## src/rtl/fetch_dec_rcv_pkg.sv

```systemverilog
// Shared constants and types for the decode-side fetch receiver.
// A bundle holds four slots. Slot 0 occupies the top 16 bits of each 64-bit field.
package fetch_dec_rcv_pkg;
   localparam int NUM_SLOTS = 4;
   localparam int INST_W    = 16;
   localparam int PC_W      = 16;
   localparam int BUS_W     = NUM_SLOTS * INST_W;
   localparam logic [INST_W-1:0] NOP_INST = 16'h0000;

   typedef struct packed {
      logic [BUS_W-1:0]     pc;
      logic [BUS_W-1:0]     inst;
      logic [BUS_W-1:0]     recv_pc;
      logic [NUM_SLOTS-1:0] pred;
   } bundle_t;

   localparam int BUNDLE_W = $bits(bundle_t);

   // Returns the MSB index of slot i within a 64-bit field (slot i at [hi -: 16]).
   function automatic int slot_hi(input int i);
      return BUS_W - 1 - INST_W * i;
   endfunction
endpackage

```

## src/rtl/fetch_dec_rcv_fifo.sv

```systemverilog
// bundle_fifo: generic W x DEPTH synchronous FIFO with push, pop, flush and occupancy.
// Ports: clk, rst (sync, active high), push_req/pop_req (requests; they are gated
// internally by full/empty), flush (clears pointers and occ, and wins over push and pop),
// wdata/rdata (rdata is the registered head at rd_ptr), occ, full, empty.
module bundle_fifo #(
   parameter int W     = 8,
   parameter int DEPTH = 2,
   parameter int CNTW  = $clog2(DEPTH) + 1
) (
   input  logic            clk,
   input  logic            rst,
   input  logic            push_req,
   input  logic            pop_req,
   input  logic            flush,
   input  logic [W-1:0]    wdata,
   output logic [W-1:0]    rdata,
   output logic [CNTW-1:0] occ,
   output logic            full,
   output logic            empty
);
   localparam int PTRW = $clog2(DEPTH);

   logic [PTRW-1:0] wr_ptr_q, wr_ptr_d;
   logic [PTRW-1:0] rd_ptr_q, rd_ptr_d;
   logic [CNTW-1:0] occ_q, occ_d;
   logic [W-1:0]    mem_q [DEPTH];
   logic [W-1:0]    mem_d [DEPTH];
   logic            push, pop;

   assign full  = (occ_q == CNTW'(DEPTH));
   assign empty = (occ_q == '0);
   assign occ   = occ_q;
   assign rdata = mem_q[rd_ptr_q];

   // A pop in the same cycle does not make room for a push while full.
   assign push = push_req & ~full  & ~flush;
   assign pop  = pop_req  & ~empty & ~flush;

   always_comb begin
      wr_ptr_d = wr_ptr_q;
      rd_ptr_d = rd_ptr_q;
      occ_d    = occ_q;
      mem_d    = mem_q;
      if (flush) begin
         wr_ptr_d = '0;
         rd_ptr_d = '0;
         occ_d    = '0;
      end else begin
         if (push) begin
            mem_d[wr_ptr_q] = wdata;
            wr_ptr_d        = wr_ptr_q + 1'b1;
         end
         if (pop) rd_ptr_d = rd_ptr_q + 1'b1;
         occ_d = occ_q + CNTW'(push) - CNTW'(pop);
      end
   end

   always_ff @(posedge clk) begin
      if (rst) begin
         wr_ptr_q <= '0;
         rd_ptr_q <= '0;
         occ_q    <= '0;
      end else begin
         wr_ptr_q <= wr_ptr_d;
         rd_ptr_q <= rd_ptr_d;
         occ_q    <= occ_d;
      end
   end

   // The storage is not reset. Consumers mask it with !empty.
   always_ff @(posedge clk) begin
      mem_q <= mem_d;
   end
endmodule

```

## src/rtl/fetch_dec_rcv.sv

```systemverilog
// fetch_dec_rcv: decode-side receiver for the 4-wide fetch bundle.
// It buffers bundles in a DEPTH-entry FIFO and presents the oldest one to decode.
// Ports: clk, rst (sync, active high); fet_vld/fet_rdy plus pc/inst/recv_pc/pred inputs
// from fetch; flush; dec_rdy/dec_vld plus dec_* head fields and dec_slot_vld to decode;
// occ (buffered bundle count).
// fet_rdy depends only on registered occupancy, so there is no combinational path
// from dec_rdy.
module fetch_dec_rcv
   import fetch_dec_rcv_pkg::*;
#(
   parameter int DEPTH = 2,
   parameter int CNTW  = $clog2(DEPTH) + 1
) (
   input  logic                 clk,
   input  logic                 rst,
   input  logic                 fet_vld,
   input  logic [BUS_W-1:0]     pc_to_dec,
   input  logic [BUS_W-1:0]     inst_to_dec,
   input  logic [BUS_W-1:0]     recv_pc_to_dec,
   input  logic [NUM_SLOTS-1:0] pred_result_to_dec,
   input  logic                 flush,
   input  logic                 dec_rdy,
   output logic                 fet_rdy,
   output logic                 dec_vld,
   output logic [BUS_W-1:0]     dec_pc,
   output logic [BUS_W-1:0]     dec_inst,
   output logic [BUS_W-1:0]     dec_recv_pc,
   output logic [NUM_SLOTS-1:0] dec_pred,
   output logic [NUM_SLOTS-1:0] dec_slot_vld,
   output logic [CNTW-1:0]      occ
);
   bundle_t                in_b, head_b;
   logic                   full, empty;
   logic [NUM_SLOTS-1:0]   slot_live;

   always_comb begin
      in_b         = '0;
      in_b.pc      = pc_to_dec;
      in_b.inst    = inst_to_dec;
      in_b.recv_pc = recv_pc_to_dec;
      in_b.pred    = pred_result_to_dec;
   end

   bundle_fifo #(
      .W     (BUNDLE_W),
      .DEPTH (DEPTH),
      .CNTW  (CNTW)
   ) u_fifo (
      .clk      (clk),
      .rst      (rst),
      .push_req (fet_vld),
      .pop_req  (dec_rdy),
      .flush    (flush),
      .wdata    (in_b),
      .rdata    (head_b),
      .occ      (occ),
      .full     (full),
      .empty    (empty)
   );

   assign fet_rdy = ~full;
   assign dec_vld = ~empty;

   // Slot 0 lives in the top bits of the bus but maps to bit 3 of the valid vector.
   for (genvar i = 0; i < NUM_SLOTS; i++) begin : g_slot
      localparam int HI = slot_hi(i);
      assign slot_live[NUM_SLOTS-1-i] = (head_b.inst[HI -: INST_W] != NOP_INST);
   end

   // Storage is not reset, so every field is masked while the head is invalid.
   always_comb begin
      dec_pc       = '0;
      dec_inst     = '0;
      dec_recv_pc  = '0;
      dec_pred     = '0;
      dec_slot_vld = '0;
      if (dec_vld) begin
         dec_pc       = head_b.pc;
         dec_inst     = head_b.inst;
         dec_recv_pc  = head_b.recv_pc;
         dec_pred     = head_b.pred;
         dec_slot_vld = slot_live;
      end
   end
endmodule

```

## config.mk

```make
export PLATFORM = asap7
export DESIGN_NAME = fetch_dec_rcv
export DESIGN_NICKNAME = d
export VERILOG_FILES = /design/src/rtl/fetch_dec_rcv_pkg.sv /design/src/rtl/fetch_dec_rcv_fifo.sv /design/src/rtl/fetch_dec_rcv.sv
export SDC_FILE = /design/constraint.sdc
export NUM_CORES = 1
export LEC_CHECK = 0
export ABC_AREA = 1
export BUFFER_PORTS_ARGS = -buffer_cell BUFx2_ASAP7_75t_R
export CORE_UTILIZATION = 50
export CORNER = TC
export CTS_CLUSTER_DIAMETER = 10
export DETAILED_ROUTE_END_ITERATION = 12
export GPL_TIMING_DRIVEN = 0
export PLACE_DENSITY = 0.77
export REMOVE_ABC_BUFFERS = 1
export SYNTH_ARGS = -nofsm -noshare
export SYNTH_HDL_FRONTEND = slang
export SYNTH_HIERARCHICAL = 1
export SYNTH_MINIMUM_KEEP_SIZE = 0
export SYNTH_SLANG_ARGS = --single-unit
```

## constraint.sdc

```tcl
# times in ps, capacitances in fF
create_clock -name clk -period 258 [get_ports clk]
set_input_delay 25.8 -clock clk [delete_from_list [all_inputs] [get_ports clk]]
set_output_delay 25.8 -clock clk [all_outputs]
set_load 1 [all_outputs]
```

## asap7_excerpts/config.mk

```make
# From asap7/config.mk (excerpt)
# The design's config.mk overrides what is set with ?=.
export DONT_USE_CELLS          = *x1p*_ASAP7* *xp*_ASAP7*
export DONT_USE_CELLS          += SDF* ICG*
export IO_PLACER_H             ?= M4
export IO_PLACER_V             ?= M5
export MIN_ROUTING_LAYER       ?= M2
export MIN_CLK_ROUTING_LAYER   ?= M4
export MAX_ROUTING_LAYER       ?= M7
```

## asap7_excerpts/tech.lef

```lef
# From asap7/lef/asap7_tech_1x_201209.lef (excerpt)
LAYER M1
  TYPE ROUTING ;
  DIRECTION VERTICAL ;
  PITCH 0.036 ;
  WIDTH 0.018 ;
END M1
LAYER M2
  TYPE ROUTING ;
  DIRECTION HORIZONTAL ;
  WIDTH 0.018 ;
  PITCH 0.045 0.036 ;
END M2
LAYER M3
  TYPE ROUTING ;
  DIRECTION VERTICAL ;
  PITCH 0.036 ;
  WIDTH 0.018 ;
END M3
LAYER M4
  TYPE ROUTING ;
  DIRECTION HORIZONTAL ;
  PITCH 0.048 ;
  WIDTH 0.024 ;
END M4
LAYER M5
  TYPE ROUTING ;
  DIRECTION VERTICAL ;
  PITCH 0.048 ;
  WIDTH 0.024 ;
END M5
LAYER M6
  TYPE ROUTING ;
  DIRECTION HORIZONTAL ;
  PITCH 0.064 ;
  WIDTH 0.032 ;
END M6
LAYER M7
  TYPE ROUTING ;
  DIRECTION VERTICAL ;
  PITCH 0.064 ;
  WIDTH 0.032 ;
  TYPE ROUTING ;
  DIRECTION VERTICAL ;
END M7
# From asap7/lef/asap7sc7p5t_28_R_1x_220121a.lef (excerpt)
SITE asap7sc7p5t
  CLASS CORE ;
  SIZE 0.054 BY 0.270 ;
END asap7sc7p5t
```

## asap7_excerpts/setRC.tcl

```tcl
# From asap7/setRC.tcl (excerpt)
# kohm/um and fF/um, for estimates until the routed wires are extracted.
set_layer_rc -layer M2 -resistance 4.62311E-02 -capacitance 1.84542E-01
set_layer_rc -layer M3 -resistance 3.63251E-02 -capacitance 1.53955E-01
set_layer_rc -layer M4 -resistance 2.03083E-02 -capacitance 1.89434E-01
set_layer_rc -layer M5 -resistance 1.93005E-02 -capacitance 1.71593E-01
set_layer_rc -layer M6 -resistance 1.18619E-02 -capacitance 1.76146E-01
set_layer_rc -layer M7 -resistance 1.25311E-02 -capacitance 1.47030E-01
set_wire_rc -signal -resistance 3.23151E-02 -capacitance 1.73323E-01
set_wire_rc -clock -resistance 5.13971E-02 -capacitance 1.44549E-01
```

## asap7_excerpts/cells.lib

```liberty
/* Excerpt of the cell library that the flow read, with its values unchanged. Cells: for some kinds
   of gate, the type with the most total area after synthesis (run 1). It also covers part of the
   worst setup path after layout (run 1). Some of that path's arcs have their delay table, in full.
   The other tables are samples, cut to their first index points. All files have the units and
   conditions of the first. Other cells, attributes and tables are omitted. */
/* asap7/lib/NLDM/asap7sc7p5t_AO_RVT_TT_nldm_211120.lib.gz */
library (asap7sc7p5t_AO_RVT_TT_nldm_211120) {
  delay_model : table_lookup;
  capacitive_load_unit (1,ff);
  leakage_power_unit : "1pW";
  time_unit : "1ps";
  voltage_unit : "1V";
  nom_temperature : 25;
  nom_voltage : 0.7;
  operating_conditions (PVT_0P7V_25C) {
    process : 1;
    temperature : 25;
    voltage : 0.7;
  }
  lu_table_template (delay_template_7x7_x1) {
    variable_1 : input_net_transition;
    variable_2 : total_output_net_capacitance;
  }
  cell (AO21x1_ASAP7_75t_R) {
    area : 0.08748;
    leakage_power () {
      value : 121.333;
    }
    pin (Y) {
      direction : output;
      function : "(A1 * A2) + (B)";
      max_capacitance : 46.08;
    }
    pin (A1) {
      direction : input;
      capacitance : 0.556025;
    }
    pin (A2) {
      direction : input;
      capacitance : 0.57002;
    }
    pin (B) {
      direction : input;
      capacitance : 0.570737;
    }
  }
  cell (AOI21x1_ASAP7_75t_R) {
    area : 0.11664;
    pin (Y) {
      direction : output;
      function : "(!A1 * !B) + (!A2 * !B)";
      max_capacitance : 23.04;
      timing () {
        related_pin : "A1";
        timing_sense : negative_unate;
        timing_type : combinational;
        cell_rise (delay_template_7x7_x1) {
          index_1 ("5, 10, 20, 40, 80, 160, 320");
          index_2 ("0.36, 0.72, 1.44, 2.88, 5.76, 11.52, 23.04");
          values ( \
            "8.22399, 9.76198, 12.7172, 18.4167, 29.631, 51.928, 96.4664", \
            "9.4793, 11.0027, 13.9756, 19.7324, 31.0021, 53.3398, 97.9314", \
            "11.3523, 13.1862, 16.4899, 22.2574, 33.635, 56.0495, 100.545", \
            "14.0244, 16.2676, 20.1967, 27.066, 38.7575, 61.2457, 105.968", \
            "17.652, 20.5983, 25.655, 34.1031, 48.176, 71.9546, 116.575", \
            "22.6712, 26.352, 33.1994, 44.1674, 61.6613, 90.2957, 138.16", \
            "30.0148, 35.0415, 43.6457, 58.3242, 81.2766, 117.094, 175.025" \
          );
        }
      }
    }
    pin (A1) {
      direction : input;
      capacitance : 1.11252;
    }
    pin (A2) {
      direction : input;
      capacitance : 0.963289;
    }
    pin (B) {
      direction : input;
      capacitance : 1.13437;
    }
  }
}
/* asap7/lib/NLDM/asap7sc7p5t_INVBUF_RVT_TT_nldm_220122.lib.gz */
library (asap7sc7p5t_INVBUF_RVT_TT_nldm_211120) {
  lu_table_template (delay_template_7x7_x1) {
    variable_1 : input_net_transition;
    variable_2 : total_output_net_capacitance;
  }
  cell (BUFx12f_ASAP7_75t_R) {
    area : 0.26244;
    leakage_power () {
      value : 818.545;
    }
    pin (Y) {
      direction : output;
      function : "A";
      max_capacitance : 368.64;
    }
    pin (A) {
      direction : input;
      capacitance : 2.34288;
    }
  }
  cell (BUFx24_ASAP7_75t_R) {
    area : 0.4374;
    pin (Y) {
      direction : output;
      function : "A";
      max_capacitance : 1474.56;
      timing () {
        related_pin : "A";
        timing_sense : positive_unate;
        timing_type : combinational;
        cell_fall (delay_template_7x7_x1) {
          index_1 ("5, 10, 20, 40, 80, 160, 320");
          index_2 ("23.04, 46.08, 92.16, 184.32, 368.64, 737.28, 1474.56");
          values ( \
            "27.6257, 32.8015, 41.7679, 58.3218, 90.4972, 154.448, 282.201", \
            "29.5122, 34.6494, 43.577, 60.1877, 92.3288, 156.365, 284.074", \
            "33.0749, 38.2496, 47.2274, 63.7772, 95.9664, 159.92, 287.655", \
            "40.3835, 45.5676, 54.557, 71.0501, 103.202, 167.134, 294.878", \
            "51.9473, 57.3235, 66.4244, 83.1014, 115.293, 179.251, 306.961", \
            "68.1914, 73.9716, 83.4696, 100.399, 132.6, 196.875, 324.333", \
            "90.1594, 96.4879, 106.558, 124.016, 156.633, 220.908, 348.099" \
          );
        }
      }
    }
    pin (A) {
      direction : input;
      capacitance : 2.35026;
    }
  }
}
/* asap7/lib/NLDM/asap7sc7p5t_SEQ_RVT_TT_nldm_220123.lib */
library (asap7sc7p5t_SEQ_RVT_TT_nldm_220123) {
  power_lut_template (passive_power_template_7x1) {
    variable_1 : input_transition_time;
  }
  cell (DFFHQNx1_ASAP7_75t_R) {
    area : 0.2916;
    leakage_power () {
      value : 229.737;
    }
    pin (QN) {
      direction : output;
      function : "IQN";
      max_capacitance : 46.08;
    }
    pin (CLK) {
      direction : input;
      capacitance : 0.474736;
      internal_power () {
        when : "(!D * !QN)";
        fall_power (passive_power_template_7x1) {
          index_1 ("5, 10, 20");
          values ( \
            "0.573837, 0.570405, 0.564506" \
          );
        }
      }
    }
    pin (D) {
      direction : input;
      capacitance : 0.558822;
    }
    ff (IQN,IQNN) {
      clocked_on : "CLK";
      next_state : "!D";
    }
  }
}
/* asap7/lib/NLDM/asap7sc7p5t_SIMPLE_RVT_TT_nldm_211120.lib.gz */
library (asap7sc7p5t_SIMPLE_RVT_TT_nldm_211120) {
  lu_table_template (delay_template_7x7_x1) {
    variable_1 : input_net_transition;
    variable_2 : total_output_net_capacitance;
  }
  cell (AND2x2_ASAP7_75t_R) {
    area : 0.08748;
    leakage_power () {
      value : 149.786;
    }
    pin (Y) {
      direction : output;
      function : "(A * B)";
      max_capacitance : 92.16;
    }
    pin (A) {
      direction : input;
      capacitance : 0.483326;
    }
    pin (B) {
      direction : input;
      capacitance : 0.526322;
    }
  }
  cell (NOR2x1_ASAP7_75t_R) {
    area : 0.08748;
    leakage_power () {
      value : 82.0628;
    }
    pin (Y) {
      direction : output;
      function : "(!A * !B)";
      max_capacitance : 46.08;
      timing () {
        related_pin : "B";
        timing_sense : negative_unate;
        timing_type : combinational;
        cell_fall (delay_template_7x7_x1) {
          index_1 ("5, 10, 20, 40, 80, 160, 320");
          index_2 ("0.72, 1.44, 2.88, 5.76, 11.52, 23.04, 46.08");
          values ( \
            "7.43746, 9.9339, 14.7059, 24.0768, 42.7838, 80.1094, 154.764", \
            "9.06089, 11.5417, 16.4448, 25.7787, 44.5342, 81.8424, 156.466", \
            "11.6821, 14.8341, 19.867, 29.299, 48.0189, 85.2409, 159.968", \
            "15.2783, 19.5744, 26.2043, 36.3938, 55.0684, 92.5107, 166.811", \
            "20.1884, 25.9605, 35.1044, 48.7026, 69.7167, 107.044, 181.205", \
            "26.9752, 34.8514, 47.2917, 66.0905, 94.0984, 135.964, 210.14", \
            "36.3657, 47.0843, 63.6853, 89.4632, 127.108, 184.665, 268.804" \
          );
        }
      }
    }
    pin (A) {
      direction : input;
      capacitance : 1.00136;
    }
    pin (B) {
      direction : input;
      capacitance : 1.01718;
    }
  }
}
```

### The excerpt's cells in the synthesized netlist (run 1)

Cells by type
* DFFHQNx1: count 396, area 115.474 um2
* NOR2x1: count 441, area 38.579 um2
* AO21x1: count 392, area 34.292 um2
* AND2x2: count 381, area 33.330 um2
* AOI21x1: count 202, area 23.561 um2
* BUFx12f: count 22, area 5.774 um2
* types not in the excerpt (17): count 186, area 17.263 um2
* all cells: count 2020, area 268.272 um2

### Cell delays on the worst setup path of the routed design (run 1)

Extracted parasitics: loads include the wires, and delays are computed at the effective capacitance, not at the whole load.

* path kind: reg-to-output
* clock arrival at the launching flip-flop: 96.7 ps

Arcs
* DFFHQNx3: arc CLK to QN, edges rise to fall, wire delay to the input 0.0 ps, slew at the input 17.7 ps, load 5.59 fF, cell delay 82.1 ps
* BUFx12f: arc A to Y, edges fall to fall, wire delay to the input 0.5 ps, slew at the input 39.8 ps, load 5.66 fF, cell delay 27.4 ps
* BUFx24: arc A to Y, edges fall to fall, wire delay to the input 0.2 ps, slew at the input 9.6 ps, load 10.11 fF, cell delay 25.7 ps
* BUFx16f: arc A to Y, edges fall to fall, wire delay to the input 4.6 ps, slew at the input 18.5 ps, load 10.56 fF, cell delay 23.8 ps
* AND2x2: arc A to Y, edges fall to fall, wire delay to the input 5.1 ps, slew at the input 20.2 ps, load 1.28 fF, cell delay 25.1 ps
* AOI21x1: arc B to Y, edges fall to rise, wire delay to the input 0.1 ps, slew at the input 9.6 ps, load 2.36 fF, cell delay 18.2 ps
* NOR2x1: arc B to Y, edges rise to fall, wire delay to the input 0.2 ps, slew at the input 30.2 ps, load 1.45 fF, cell delay 17.3 ps
* NAND2x1: arc A to Y, edges fall to rise, wire delay to the input 0.2 ps, slew at the input 19.7 ps, load 1.14 fF, cell delay 17.3 ps
* NOR2x1: arc B to Y, edges rise to fall, wire delay to the input 0.1 ps, slew at the input 18.5 ps, load 2.04 fF, cell delay 16.3 ps
* AOI21x1: arc A1 to Y, edges fall to rise, wire delay to the input 0.4 ps, slew at the input 21.5 ps, load 0.77 fF, cell delay 13.6 ps
* BUFx3: arc A to Y, edges rise to rise, wire delay to the input 0.1 ps, slew at the input 14.7 ps, load 1.98 fF, cell delay 19.5 ps

* arrival time: 394.6 ps
* data required time: 232.2 ps
* path slack: -162.4 ps

==> results of run 1 <==
[layout make-up]
| cell class | instances | share of cell area |
|---|---|---|
| Multi-Input combinational cell | 1461 | 0.346 |
| Timing Repair Buffer | 1402 | 0.329 |
| Sequential cell | 396 | 0.279 |
| Clock buffer | 35 | 0.0218 |
| Tap cell | 170 | 0.0120 |
| Clock inverter | 9 | 0.00525 |
| Inverter | 10 | 0.00356 |
| Timing Repair inverter | 5 | 0.00324 |
[cells by family (layout without fill, tap and decap cells)]
kind of cell    Yosys count  count (layout)  share of synthesized area
flops                   396             396                      0.430
simple gates            862             862                      0.285
compound gates          599             599                      0.218
buf+inv                 163            1461                     0.0671
[per-stage QoR]
stage / util / setup TNS (ps) / total power [µW]
after global routing: 0.780 / -41850 / 6120
after floorplan: - / -718227 / 3970
final: 0.780 / -37422 / 6000
after CTS: 0.702 / -36829 / 5710
after global placement: 0.538 / -1031440 / 4180
after detailed placement: 0.565 / -52697 / 4090
[sequential cells by signal, indices dropped and copies added (netlist names)]
signal           count
u_fifo/rd_ptr_q      1
u_fifo/wr_ptr_q      1
u_fifo/mem_q       392
u_fifo/occ           2
[cells in the mapped netlist]
master / instances / area share
AND2x2: 381 / 0.12
NOR2x2: 1 / 0.00054
AND3x1: 2 / 0.00065
BUFx6f: 15 / 0.0082
INVx1: 7 / 0.0011
NOR2x1: 441 / 0.14
AO21x1: 392 / 0.13
INVx3: 1 / 0.00027
INVx8: 1 / 0.00054
NAND2x1: 22 / 0.0072
DFFHQNx1: 396 / 0.43
BUFx4f: 11 / 0.0048
OAI21x1: 1 / 0.00043
AOI211x1: 1 / 0.00065
OA21x2: 3 / 0.0011
BUFx2: 70 / 0.019
BUFx3: 35 / 0.011
AOI21x1: 202 / 0.088
INVx2: 1 / 0.00022
NAND3x1: 1 / 0.00060
BUFx12f: 22 / 0.022
AND2x4: 12 / 0.0065
NAND2x2: 2 / 0.0011
[final timing paths]
path                                                    end  slack, ps  cells after the start                          from
worst min register to register  u_fifo/mem_q[376]$_DFFE_PP_         70                      2   u_fifo/mem_q[376]$_DFFE_PP_
worst min-delay path            u_fifo/mem_q[305]$_DFFE_PP_          4                      5               inst_to_dec[41]
worst max-delay path                        dec_slot_vld[0]       -162                     10  u_fifo/rd_ptr_q$_SDFFE_PP0P_
worst max register to register  u_fifo/mem_q[380]$_DFFE_PP_        -64                     10      u_fifo/occ[0]$_SDFF_PP0_
[critical path, stage by stage, from the launching register on]
cell,delay [ps]
DFFHQNx3,82
BUFx12f,27
BUFx24,26
BUFx16f,24
AND2x2,25
AOI21x1,18
NOR2x1,17
NAND2x1,17
NOR2x1,16
AOI21x1,14
BUFx3,19
[per-layer routing]
metal	vias up	routed length, µm	GRT usage
M4	370	1000	0.0413
M2	13028	2980	0.286
M7	-	0	0
M3	2095	4620	0.276
M6	0	0	0
M1	9077	-	-
M5	0	407	0.0372
[what timing repair did]
| item | CTS | global route |
|---|---|---|
| endpoints found under the setup margin | 589 | 545 |
| resized for setup | 278 | 309 |
| hold buffers | 526 | 201 |
| endpoints found under the hold margin | 396 | 173 |
| pin swaps | 52 | 49 |
| setup buffers | 48 | 110 |
| gates cloned | 35 | 39 |
[power groups by stage]
stage                     clock (µW)  combinational, µW  sequential (µW)
after global routing            1510               1730             2870
after detailed placement           0               1240             2860
after CTS                       1460               1440             2810
after global placement             0               1340             2840
after floorplan                    0               1140             2830
final                           1470               1680             2860
==> metrics.txt, run 1 <==
IR Drop Worst-Case VDD 6480 µV; crit start category register; Area after DPL ~300 µm²; Nets 3,502; Starting Density 0.506; leak pwr 0.462 µW; DR iter-0 viols 340; worst slew pin tran ~140 ps; Setup WS post-layout -162 ps; critical path class register to primary output; yosys warns 33; Final Max Slew Viols 0; drt pass-1 iters 4; Synth cell types 23; NetSw 1760 µW; worst-path maximum fanout 8; Cells after DPL about 2,500; Die X-Extent around 25 µm; crit path capture type primary output; Layout area overhead 54.1%; layout cell share with drive strength beyond 1 0.580; # IOs between 400 and 500; pwr dens 14,500 nW/µm²; Max-slew headroom 0.550; Sw Share 0.293; combinational power share 0.279; leading cell type in the layout, fill and taps excluded BUFx2; Synth Area per Inst between 0.1 and 0.15 µm²; TritonCTS clock tree done; most frequent cells in the layout BUFx2, DFFHQNx1, AO21x1, NOR2x1, AND2x2; GPL Wtd Cong 0.563; Die H 25.2 µm; Clock Sinks 396; final number of setup-violating endpoints between 500 and 600; Multi-input gate area 143 µm²; largest net degree at the start of global routing 100; CTS root buffer BUFx8; Min Hold Slack 4.01 ps; CTS Buffer Depth 3; Pint 4250 µW; Core Box Area around 530 µm²; Clock transition at path regs 19 ps; Antenna Violating Nets Remaining 0; clock share of power 0.244; final hold vios 0; n_diodes 0; post-route cell area 414 µm²; DR WL/cell 2.58 µm; filler instances 1,780; max-cap violations 0; Routed WL 9010 µm; Post-Syn Area 268 µm²; Post-DP HPWL 4070 µm; grt ovf 0; All-Layer GR Usage 0.132; CTS H-tree lvls 1; Register Area 116 µm²; Final period util 1.63; Via Count 24,570; PortBufs 404; min Tclk post-route approximately 420 ps; failing checks negative setup slack; # DRC 0; Critical Path RT 232 ps; Hold/Removal Path Class primary input to register; Max Fclk 2.38 GHz; RSZ-0062 raised after global routing true; Seq/Total Area, Yosys 0.430; CTS buffer count 25; area of the die 633 µm²; skew final ~10 ps; worst skew pair latency 95 ps; status complete, but fails checks; Finished Layout Cells 3,488; Crit path arrival time 395 ps; register bit total from synthesis just under 400; Rows 85; vias in the first global route 21,128; DR vias/cell 7.04; Synth Instances 2,020; first-pass GRT wire length 10,900 µm; Setup WS pre-CTS -221 ps; proportion of power drawn by flip-flops and latches 0.477
Note: power is estimated with default switching activity, not from simulation.
==> inputs of run 2 (changes only) <==
--- a/config.mk
+++ b/config.mk
@@ -7,12 +7,13 @@
 export LEC_CHECK = 0
 export ABC_AREA = 1
 export BUFFER_PORTS_ARGS = -buffer_cell BUFx2_ASAP7_75t_R
-export CORE_UTILIZATION = 50
+export CAP_MARGIN = 20
+export CORE_UTILIZATION = 51
 export CORNER = TC
 export CTS_CLUSTER_DIAMETER = 10
 export DETAILED_ROUTE_END_ITERATION = 12
 export GPL_TIMING_DRIVEN = 0
-export PLACE_DENSITY = 0.77
+export PLACE_DENSITY = 0.78
 export REMOVE_ABC_BUFFERS = 1
 export SYNTH_ARGS = -nofsm -noshare
 export SYNTH_HDL_FRONTEND = slang
==> run 2 against run 1 <==
  * The flow still finishes with violations (negative setup slack)
  * Hold slack improved by 0.22 ps
  * Cell area decreased by 7.7%
  * Via count decreased by 7.1%
  * Power decreased by 5.7%
  * Largest cell class unchanged
==> metrics.txt, run 2 (same netlist as run 1, synthesis figures left out) <==
filler instances 1,911; Biggest register u_fifo/mem_q; Final Max Slew Viols 0; skew final 9.76 ps; Setup WS post-layout -162 ps; wl on M2 around 2700 µm; min Tclk post-route 420 ps; GPL Wtd Cong 0.577; All-Layer GR Usage 0.135; layout cell share with drive strength beyond 1 0.541; Clock Sinks 396; Routed WL 7830 µm; max-cap violations 0; CTS H-tree lvls 1; first-pass GRT wire length 10,900 µm; Final period util 1.63; M3 WL 3900 µm; Hold/Removal Path Class primary input to register; area of the die 622 µm²; Final Power 5660 µW; Die H 24.9 µm; Max-slew headroom 0.542; drt pass-1 iters 4; Post-DP HPWL 4070 µm; Clock transition at path regs between 15 and 20 ps; Worst path max stage delay 74 ps; Rows 84; CTS buffer count 23; Critical Path RT between 200 and 250 ps; DR WL/cell 2.38 µm; leak pwr between 0.4 and 0.5 µW; RSZ-0062 raised after global routing true; largest net degree at the start of global routing 51; DR vias/cell 6.93; IR Drop Worst-Case VDD roughly 6400 µV; Crit path arrival time 394 ps; Antenna Violating Nets Remaining 0; CTS Buffer Depth 3; worst-path maximum fanout 8; fin util 0.735; post-route cell area 382 µm²; DR iter-0 viols 318; worst slew pin tran 147 ps; final hold vios 0; Max Fclk 2.38 GHz; CP bufs+invs 6; Nets 3,310; most frequent cells in the layout BUFx2, NOR2x1, DFFHQNx1, AO21x1, AND2x2; # DRC 0; crit start category register; critical path class register to primary output; Core Box Area 519 µm²; Area after DPL 299 µm²; Starting Density 0.517; CP Cell Sequence BUFx16f, BUFx24, CKINVDCx16, BUFx3, BUFx16f, AOI21x1, NOR2x1, NAND2x1, NOR2x1, AOI21x1, BUFx3; status complete, but fails checks; CTS root buffer BUFx8; TritonCTS clock tree done; failing checks negative setup slack; Crit-path slowest cell DFFHQNx3; vias in the first global route 21,172; Setup WS pre-CTS -220 ps; # IOs slightly above 400; Min Hold Slack 4.23 ps; Via Count 22,814; routed wl M4 875 µm; final number of setup-violating endpoints 562; crit path capture type primary output; Die X-Extent 24.9 µm; Crit path max-delay family buffers and inverters; n_diodes 0; PortBufs 404; worst skew pair latency 93 ps; Layout area overhead 42.3%; grt ovf 0; pwr dens ~15,000 nW/µm²; Largest register FFs ~400; leading cell type in the layout, fill and taps excluded BUFx2
[run 2: worst reg2reg max path: cells and delay by family (launching register included)]
family                 cells  stage delay (ps)
AO/OA/AOI/OAI              1               17
buffers and inverters      8              197
flip-flops                 1               69
AND/OR/NAND/NOR            3               65
[run 2: what timing repair did]
item / in CTS / in global routing
hold endpoints to repair: 396 / 78
cloned: 35 / 15
hold buffers: 524 / 90
gates resized for setup: 199 / 115
setup endpoints to repair: 557 / 561
setup buffers: 47 / 50
pin swaps: 53 / 20
[run 2: stage by stage]
step	TNS (ps)	cells
3_5_place_dp	-54320	2493
4_1_cts	-39205	3137
2_1_floorplan	-718227	1867
5_1_grt	-53670	3290
3_3_place_gp	-1031970	2439
6_report	-49160	3290
[run 2: cell type report]
| cell class | count | area, µm² | share of cell area |
|---|---|---|---|
| Timing Repair inverter | 5 | 0.962 | 0.00252 |
| Timing Repair Buffer | 1212 | 113 | 0.296 |
| Sequential cell | 396 | 116 | 0.303 |
| Clock buffer | 34 | 8.22 | 0.0215 |
| Clock inverter | 4 | 0.744 | 0.00195 |
| Multi-Input combinational cell | 1461 | 137 | 0.359 |
| Tap cell | 168 | 4.90 | 0.0128 |
| Inverter | 10 | 1.14 | 0.00298 |
[run 2: final timing paths]
kind                                     start                          end  slack [ps]  cells past startpoint
hold / removal           pred_result_to_dec[0]  u_fifo/mem_q[196]$_DFFE_PP_           4                      5
hold reg to reg    u_fifo/mem_q[269]$_DFFE_PP_  u_fifo/mem_q[269]$_DFFE_PP_          70                      2
setup / recovery  u_fifo/rd_ptr_q$_SDFFE_PP0P_              dec_slot_vld[2]        -162                     11
setup reg to reg      u_fifo/occ[1]$_SDFF_PP0_  u_fifo/mem_q[348]$_DFFE_PP_        -102                     12
[run 2: per-layer routing]
metal,vias to the layer above,global-route usage,part of all wire
M5,0,0.0373,0.039
M7,-,0,0
M2,12081,0.298,0.35
M3,1746,0.279,0.50
M4,298,0.0404,0.11
M6,0,0,0
M1,8689,-,-
[run 2: where the power goes]
part           total, µW  internal (µW)  switching, µW
Sequential          2830           2480            354
Combinational       1520            918            602
Clock               1310            666            645
==> inputs of run 3 (changes only) <==
--- a/config.mk
+++ b/config.mk
@@ -8,12 +8,12 @@
 export ABC_AREA = 1
 export BUFFER_PORTS_ARGS = -buffer_cell BUFx2_ASAP7_75t_R
 export CAP_MARGIN = 20
-export CORE_UTILIZATION = 51
+export CORE_UTILIZATION = 61
 export CORNER = TC
 export CTS_CLUSTER_DIAMETER = 10
 export DETAILED_ROUTE_END_ITERATION = 12
 export GPL_TIMING_DRIVEN = 0
-export PLACE_DENSITY = 0.78
+export PLACE_DENSITY = 0.94
 export REMOVE_ABC_BUFFERS = 1
 export SYNTH_ARGS = -nofsm -noshare
 export SYNTH_HDL_FRONTEND = slang
==> constraint.sdc (replaced) <==
# times in ps, capacitances in fF
create_clock -name clk -period 520 [get_ports clk]
set_input_delay 52 -clock clk [delete_from_list [all_inputs] [get_ports clk]]
set_output_delay 52 -clock clk [all_outputs]
set_load 1 [all_outputs]
==> run 3 against run 2 <==
  * The run still ends with negative setup slack unresolved
  * Cell area is 6.3% lower
  * Register-to-register slack better by 120 ps
  * Via count up 3.9%
==> metrics.txt, run 3 (same netlist as run 1, synthesis figures left out) <==
status complete, but fails checks; failing checks negative setup slack; Via Count 23,714; worst-path maximum fanout 101; Final Power 2950 µW; Antenna Violating Nets Remaining 0; Worst path max stage delay 83 ps; crit start category register; max-cap violations 0; combinational power share 0.258; Post-DP HPWL 3990 µm; wl on M2 2530 µm; layout cell share with drive strength beyond 1 0.515; Crit path max-delay family buffers and inverters; Max Fclk 1.84 GHz; grt ovf 0; r2r setup slk 15 ps; Multi-input gate area 135 µm²; first-pass GRT wire length 11,300 µm; Die X-Extent ~23 µm; Min Hold Slack 6.68 ps; worst slew pin tran approximately 250 ps; skew final 5.26 ps; n_diodes 0; DR vias/cell 7.49; Register Area between 100 and 150 µm²; CTS buffer count 47; CTS Buffer Depth 3; largest net degree at the start of global routing 198; Critical Path RT 468 ps; Layout area overhead 33.2%; # IOs 405; IR Drop Worst-Case VDD roughly 4400 µV; critical path class register to primary output; area of the die 528 µm²; TritonCTS clock tree done; leading cell type in the layout, fill and taps excluded BUFx2; vias in the first global route 21,044; Crit-path slowest cell DFFHQNx1; GPL Wtd Cong 0.570; post-route cell area about 360 µm²; Crit path arrival time 492 ps; Die H 23.0 µm; All-Layer GR Usage 0.163; CP bufs+invs 4; Area after DPL between 200 and 300 µm²; DR iter-0 viols 528; drt pass-1 iters 6; Clock transition at path regs 16 ps; pwr dens approximately 8300 nW/µm²; min Tclk post-route 544 ps; Biggest register u_fifo/mem_q; Pint 2100 µW; # DRC 0; Sw Share 0.288; clock share of power 0.264; fin util 0.823; Core Box Area 434 µm²; Clock Sinks 396; crit path capture type primary output; Setup WS post-layout -24.3 ps; Final Max Slew Viols 0; CP Cell Sequence NAND2x1, INVx2, INVx11, BUFx24, AND2x2, BUFx2; Starting Density 0.617; final hold vios 0; NetSw 851 µW; Nets 3,175; Routed WL 8570 µm; CTS root buffer BUFx4; proportion of power drawn by flip-flops and latches 0.478; final number of setup-violating endpoints 55; CTS H-tree lvls 2; Max-slew headroom 0.229; routed wl M4 1250 µm; leak pwr 0.340 µW; Rows 77; Largest register FFs 392; PortBufs 404; Final period util 1.05; most frequent cells in the layout BUFx2, NOR2x1, DFFHQNx1, AO21x1, AND2x2; Hold/Removal Path Class primary input to register; M3 WL about 4400 µm; filler instances 1,193; DR WL/cell 2.71 µm; worst skew pair latency just over 100 ps
==> run 3: stage by stage <==
stage / TNS, ps / setup slack (ps) / std cells
after floorplan: -567793 / -1517 / 1867
after global placement: -851814 / -2521 / 2425
after detailed placement: 0 / 9.88 / 2477
after CTS: 0 / 5.21 / 3031
after global routing: -120 / -5.44 / 3166
final: -1002 / -24.3 / 3166
==> run 3: worst register-to-register path: stages (launching register included) <==
cell and delay (ps):
DFFHQNx1 79, INVx3 22, NAND2x2 19, AND3x1 84, BUFx6f 51, BUFx6f 29
BUFx6f 26, BUFx10 33, BUFx6f 32, BUFx6f 28, BUFx6f 32, NOR2x1 19
AO21x1 26, BUFx2 21
==> run 3: area by class of cell <==
cell class,count,share of cell area
Multi-Input combinational cell,1461,0.377
Sequential cell,396,0.323
Timing Repair Buffer,1057,0.249
Clock buffer,86,0.0347
Tap cell,154,0.0126
Inverter,10,0.00290
Timing Repair inverter,1,0.000326
Clock inverter,1,0.000286
==> run 3: power groups by stage <==
stage | sequential [µW] | clock (µW) | combinational (µW)
2_1_floorplan | 1400 | 0 | 566
3_3_place_gp | 1410 | 0 | 661
3_5_place_dp | 1420 | 0 | 612
4_1_cts | 1390 | 759 | 691
5_1_grt | 1420 | 800 | 783
6_report | 1410 | 778 | 762
==> run 3: layer usage <==
metal / global-route usage / part of all wire / up-vias
M7: 0 / 0 / -
M6: 0 / 0 / 0
M5: 0.0439 / 0.046 / 0
M4: 0.0642 / 0.15 / 414
M3: 0.347 / 0.51 / 2609
M2: 0.340 / 0.30 / 12247
M1: - / - / 8444
==> run 3: final timing paths <==
check,cells past startpoint,start,end
setup / recovery,6,u_fifo/occ[0]$_SDFF_PP0_,dec_recv_pc[38]
hold / removal,4,pc_to_dec[20],u_fifo/mem_q[348]$_DFFE_PP_
setup reg to reg,13,u_fifo/occ[1]$_SDFF_PP0_,u_fifo/mem_q[208]$_DFFE_PP_
hold reg to reg,2,u_fifo/mem_q[279]$_DFFE_PP_,u_fifo/mem_q[279]$_DFFE_PP_
==> run 3: what timing repair did <==
action / in CTS / in global routing
cloned: 5 / 2
endpoints found under the hold margin: 396 / 202
setup endpoints to repair: 169 / 21
setup buffers: 5 / 6
gates resized for setup: 16 / 1
pin swaps: 0 / 9
hold buffers: 457 / 125
